### src/rtl/mux_scan_ctrl.sv
// Scan controller for a 4:1 mux: steps Sel 0..3, samples Mux_out per channel, presents a 4-bit word.
// Latency: Vld rises 4*(SETTLE_CYCLES+1) cycles after Start (4*(SETTLE_CYCLES+3) with MUX_SCAN_MAJORITY_EN).
// Backpressure: result held with Vld=1 until Rdy; Continuous restarts the scan on each accepted result.
module mux_scan_ctrl #(
    parameter int SETTLE_CYCLES = 2,
    parameter int CNT_W         = 4
) (
    input  logic       Clk,
    input  logic       Rst_n,
    input  logic       Start,
    input  logic       Continuous,
    input  logic       Mux_out,
    output logic [1:0] Sel,
    output logic [3:0] Sample_vec,
    output logic       Vld,
    input  logic       Rdy,
    output logic       Busy
);

    typedef enum logic [1:0] {
        S_IDLE   = 2'd0,
        S_SETTLE = 2'd1,
        S_SAMPLE = 2'd2,
        S_HOLD   = 2'd3
    } state_t;

    localparam logic [CNT_W-1:0] SETTLE_LAST = CNT_W'(SETTLE_CYCLES - 1);

    state_t           state_q, state_d;
    logic [1:0]       sel_q, sel_d;
    logic [CNT_W-1:0] cnt_q, cnt_d;
    logic [3:0]       vec_q, vec_d;
    logic             vld_q, vld_d;
    logic             busy_q, busy_d;
    logic             cap_en;
    logic             cap_bit;

`ifdef MUX_SCAN_MAJORITY_EN
    // Three-cycle sample window: two earlier samples held in hist_q, third taken live.
    logic [1:0] smp_cnt_q, smp_cnt_d;
    logic [1:0] hist_q, hist_d;

    assign cap_en  = (smp_cnt_q == 2'd2);
    assign cap_bit = (hist_q[1] & hist_q[0]) | ((hist_q[1] | hist_q[0]) & Mux_out);

    always_comb begin
        smp_cnt_d = smp_cnt_q;
        hist_d    = hist_q;
        if (state_q == S_SAMPLE) begin
            hist_d    = {hist_q[0], Mux_out};
            smp_cnt_d = cap_en ? 2'd0 : smp_cnt_q + 2'd1;
        end
    end

    always_ff @(posedge Clk or negedge Rst_n) begin
        if (!Rst_n) begin
            smp_cnt_q <= 2'd0;
            hist_q    <= 2'd0;
        end else begin
            smp_cnt_q <= smp_cnt_d;
            hist_q    <= hist_d;
        end
    end
`else
    assign cap_en  = 1'b1;
    assign cap_bit = Mux_out;
`endif

    always_comb begin
        state_d = state_q;
        sel_d   = sel_q;
        cnt_d   = cnt_q;
        vec_d   = vec_q;
        vld_d   = vld_q;
        case (state_q)
            S_IDLE: begin
                sel_d = 2'd0;
                if (Start) begin
                    state_d = S_SETTLE;
                    cnt_d   = '0;
                    vec_d   = 4'd0;
                end
            end
            S_SETTLE: begin
                cnt_d = cnt_q + CNT_W'(1);
                if (cnt_q == SETTLE_LAST) begin
                    state_d = S_SAMPLE;
                    cnt_d   = '0;
                end
            end
            S_SAMPLE: begin
                if (cap_en) begin
                    vec_d[sel_q] = cap_bit;
                    if (sel_q == 2'd3) begin
                        state_d = S_HOLD;
                        vld_d   = 1'b1;
                    end else begin
                        state_d = S_SETTLE;
                        sel_d   = sel_q + 2'd1;
                        cnt_d   = '0;
                    end
                end
            end
            S_HOLD: begin
                if (Rdy) begin
                    vld_d = 1'b0;
                    sel_d = 2'd0;
                    if (Continuous) begin
                        state_d = S_SETTLE;
                        cnt_d   = '0;
                        vec_d   = 4'd0;
                    end else begin
                        state_d = S_IDLE;
                    end
                end
            end
            default: state_d = S_IDLE;
        endcase
        busy_d = (state_d != S_IDLE);
    end

    always_ff @(posedge Clk or negedge Rst_n) begin
        if (!Rst_n) begin
            state_q <= S_IDLE;
            sel_q   <= 2'd0;
            cnt_q   <= '0;
            vec_q   <= 4'd0;
            vld_q   <= 1'b0;
            busy_q  <= 1'b0;
        end else begin
            state_q <= state_d;
            sel_q   <= sel_d;
            cnt_q   <= cnt_d;
            vec_q   <= vec_d;
            vld_q   <= vld_d;
            busy_q  <= busy_d;
        end
    end

    assign Sel        = sel_q;
    assign Sample_vec = vec_q;
    assign Vld        = vld_q;
    assign Busy       = busy_q;

endmodule
### config.mk
export PLATFORM = asap7
export DESIGN_NAME = mux_scan_ctrl
export DESIGN_NICKNAME = d
export VERILOG_FILES = /design/src/rtl/mux_scan_ctrl.sv
export SDC_FILE = /design/constraint.sdc
export NUM_CORES = 1
export LEC_CHECK = 0
export BUFFER_PORTS_ARGS = -buffer_cell BUFx4_ASAP7_75t_R
export CORE_MARGIN = 0.75
export CORE_UTILIZATION = 55
export CORNER = TC
export CTS_BUF_LIST = BUFx8_ASAP7_75t_R BUFx16f_ASAP7_75t_R
export CTS_CLUSTER_DIAMETER = 5
export DETAILED_ROUTE_END_ITERATION = 8
export HOLD_SLACK_MARGIN = 6.0
export PLACE_DENSITY = 0.89
export SYNTH_ARGS = -nofsm -noshare
export SYNTH_HDL_FRONTEND = slang
export SYNTH_SLANG_ARGS = --single-unit
### constraint.sdc
# times in ps, capacitances in fF
create_clock -name Clk -period 280 [get_ports Clk]
set_clock_uncertainty 10 [all_clocks]
set_input_delay 42 -clock Clk [delete_from_list [all_inputs] [get_ports Clk]]
set_output_delay 42 -clock Clk [all_outputs]
set_load 0.5 [all_outputs]
==> flow_summary.json <==
{
  "status": "complete, no violations",
  "power_density_nw_per_um2": 17100,
  "clkSinkCount": 14,
  "drive_gt1_share_pct": 33.9,
  "post-cts-setup-buffers": 0,
  "crit_slowest_cell": "DFFASRHQNx1",
  "antenna_cells": 0,
  "post-route-drc-count": 0,
  "netlist_area_sq_um": 12.0,
  "totalWireLength_um": 206,
  "path_delay_family": "flip-flops",
  "clkTransAtPathRegs_ps": 13,
  "finalHoldViolCount": 0,
  "area_delta_synth_final_pct": 28.8,
  "grt_pass1_wl_um": 364,
  "synth.distinct_cells": 28,
  "startpoint_type": "flop",
  "die_w_um": 6.17,
  "fmax_mhz": 4080,
  "synth_ff_type": "DFFASRHQNx1",
  "wl_m2_um": 69,
  "ant_nets": 0,
  "yosys_warnings": 1,
  "routed-via-count": 941,
  "relSlewSlack_pct": 69.8,
  "fin_nets": 122,
  "cp_cell_sequence": "INVx2 > AND2x2 > AND5x1 > AO21x2",
  "maxSlewViolCount": 0,
  "tightest_slew_ps": 96.7,
  "core-area_sq_um": 21.3,
  "fin_cells": 149,
  "n_fill_cell": 120,
  "grt-ovfl-total": 0,
  "die_h_um": 6.17,
  "placed_cells": 144,
  "crit_arrival_ps": 262,
  "htreeDepth": 1,
  "critPathMaxStageDelay_ps": 95,
  "hold_path.class": "primary input to async pin",
  "crit_buf_inv": 1,
  "yosys_register_bits": 14,
  "rows": 17,
  "ys_seq_area_share_pct": 44.3,
  "async_flop_share_pct": 100,
  "io_pins": 14,
  "synth_top_area_share_pct": 44.3,
  "ir_worst_vdd_uv": 5920,
  "worstPathRequired_ps": 297,
  "cp-startpoint": "state_q[0]$_DFF_PN0_",
  "vias_per_cell": 6.32,
  "yosys.area.top_type": "DFFASRHQNx1",
  "ctsLongestPathBuffers": 2,
  "drtPass1Iterations": 2,
  "syn_avg_cell_area_sq_um": 0.141,
  "cts_root_buf": "BUFx8",
  "period_share_pct": 87.5,
  "grt_setup_unrepaired": "false",
  "grt_max_degree": 15,
  "wl_m3_um": 106,
  "io_buffers": 13,
  "drv_cap": 0,
  "setup_viol": 0,
  "fin_crit_ps": 245,
  "pre_cts_ws_ps": 39.0,
  "synthTopCellsByArea": "DFFASRHQNx1 44%, AO32x1 4.9%, INVx1 4.7%, AO21x1 3.6%, AO221x1 3.6%",
  "numCtsBuffers": 3,
  "power_leakage_nw": 11.4,
  "r2r_cells": 4,
  "cp-end-kind": "flop",
  "track_usage_pct": 7.93,
  "gp_routability_congestion": 0.527,
  "cp.depth": 4,
  "critical_path_class": "flop to flop",
  "cp_max_fo": 12,
  "route.m4.wl_um": 21,
  "dp_hpwl_um": 157,
  "initial_core_util_pct": 56.2,
  "cts_tree": "done",
  "first_global_vias": 889,
  "drt_iter0_drc": 17,
  "r2r-start": "state_q[0]$_DFF_PN0_",
  "wl_per_cell_um": 1.38,
  "setup_tns_ps": 0,
  "dieArea_sq_um": 38.0,
  "setup_slack_ps": 34.9,
  "clk_latency_ps": 43,
  "syn_inst": 85
}
[logic make-up after synthesis]
| family | synth area share, % |
|---|---|
| compound gates | 25.5 |
| simple gates | 19.6 |
| buf+inv | 10.2 |
| flops | 44.3 |
| other cells | 0.365 |
[synth_stat cells (all sizes together) (2+ instances only)]
master / instances
AND2: 3
AND3: 5
AND5: 2
AO21: 6
AO221: 3
AO32: 5
BUF: 3
DFFASRHQN: 14
INV: 17
NAND2: 4
NOR2: 3
OA21: 4
OA211: 3
OR3: 5
[registers in the layout, indices dropped and copies added, names as in the netlist]
signal      count
Vld             1
Sel             2
cnt_q           4
Busy            1
Sample_vec      4
state_q         2
[final timing paths]
check,endpoint,slack (ps)
setup / recovery,cnt_q[3]$_DFFE_PN0P_,35
hold / removal,Vld$_DFFE_PN0P_,7
setup reg to reg,cnt_q[3]$_DFFE_PN0P_,35
hold reg to reg,Sample_vec[0]$_DFFE_PN0P_,58
max in group asynchronous,cnt_q[1]$_DFFE_PN0P_,240
min in group Clk,Sel[0]$_DFFE_PN0P_,31
[area by class of cell]
cell class / count / area [sq um] / area share (%)
well taps: 34 / 0.991 / 6.42
clock buffers: 4 / 0.700 / 4.53
tie cells: 14 / 0.612 / 3.97
inverters: 17 / 0.846 / 5.48
multi-input cells: 50 / 5.41 / 35.0
flip-flops and latches: 14 / 5.31 / 34.4
repair buffers: 16 / 1.57 / 10.2
[per-stage QoR]
stage | power, mW | instance area, sq um | hold WS [ps] | util (%)
after floorplan | 0.174 | 12.6 | 10.8 | -
after global placement | 0.193 | 14.7 | 38.0 | 68.8
after detailed placement | 0.196 | 14.7 | 38.4 | 68.8
after CTS | 0.265 | 15.4 | 7.59 | 72.4
after global routing | 0.275 | 15.4 | 9.17 | 72.4
final | 0.265 | 15.4 | 7.12 | 72.4
[power by group]
part | internal, mW | leakage, nW | switching (mW)
registers | 0.0626 | 2.17 | 0.0202
clock network | 0.0482 | 0.955 | 0.0203
logic | 0.0587 | 8.26 | 0.0547
[placed cells by master (no fill, tap or decap), types with 2 or more instances in the layout]
cell type / count
OR3x1: 5
NAND2x1: 4
TIEHIx1: 14
OA21x2: 4
AND5x1: 2
INVx2: 2
BUFx4: 13
NOR2x1: 3
AO32x1: 5
BUFx8: 4
OA211x2: 3
INVx1: 13
AO21x1: 5
DFFASRHQNx1: 14
AND3x1: 4
AO221x1: 3
AND2x2: 3
BUFx3: 2
[repair_timing]
action / in CTS / in global routing
hold buffers: 1 / 0
endpoints found under the hold margin: 14 / 0
gates resized for setup: 0 / 0
[routing by layer]
| metal | share of wire (%) | up-vias | GRT usage [%] |
|---|---|---|---|
| M1 | - | 345 | - |
| M2 | 33 | 513 | 16.6 |
| M3 | 51 | 71 | 16.4 |
| M4 | 10 | 12 | 2.13 |
| M5 | 3.9 | 0 | 3.80 |
| M6 | 0 | 0 | 0 |
| M7 | 0 | - | 0 |
No activity file was read; power rests on OpenSTA's default activity.
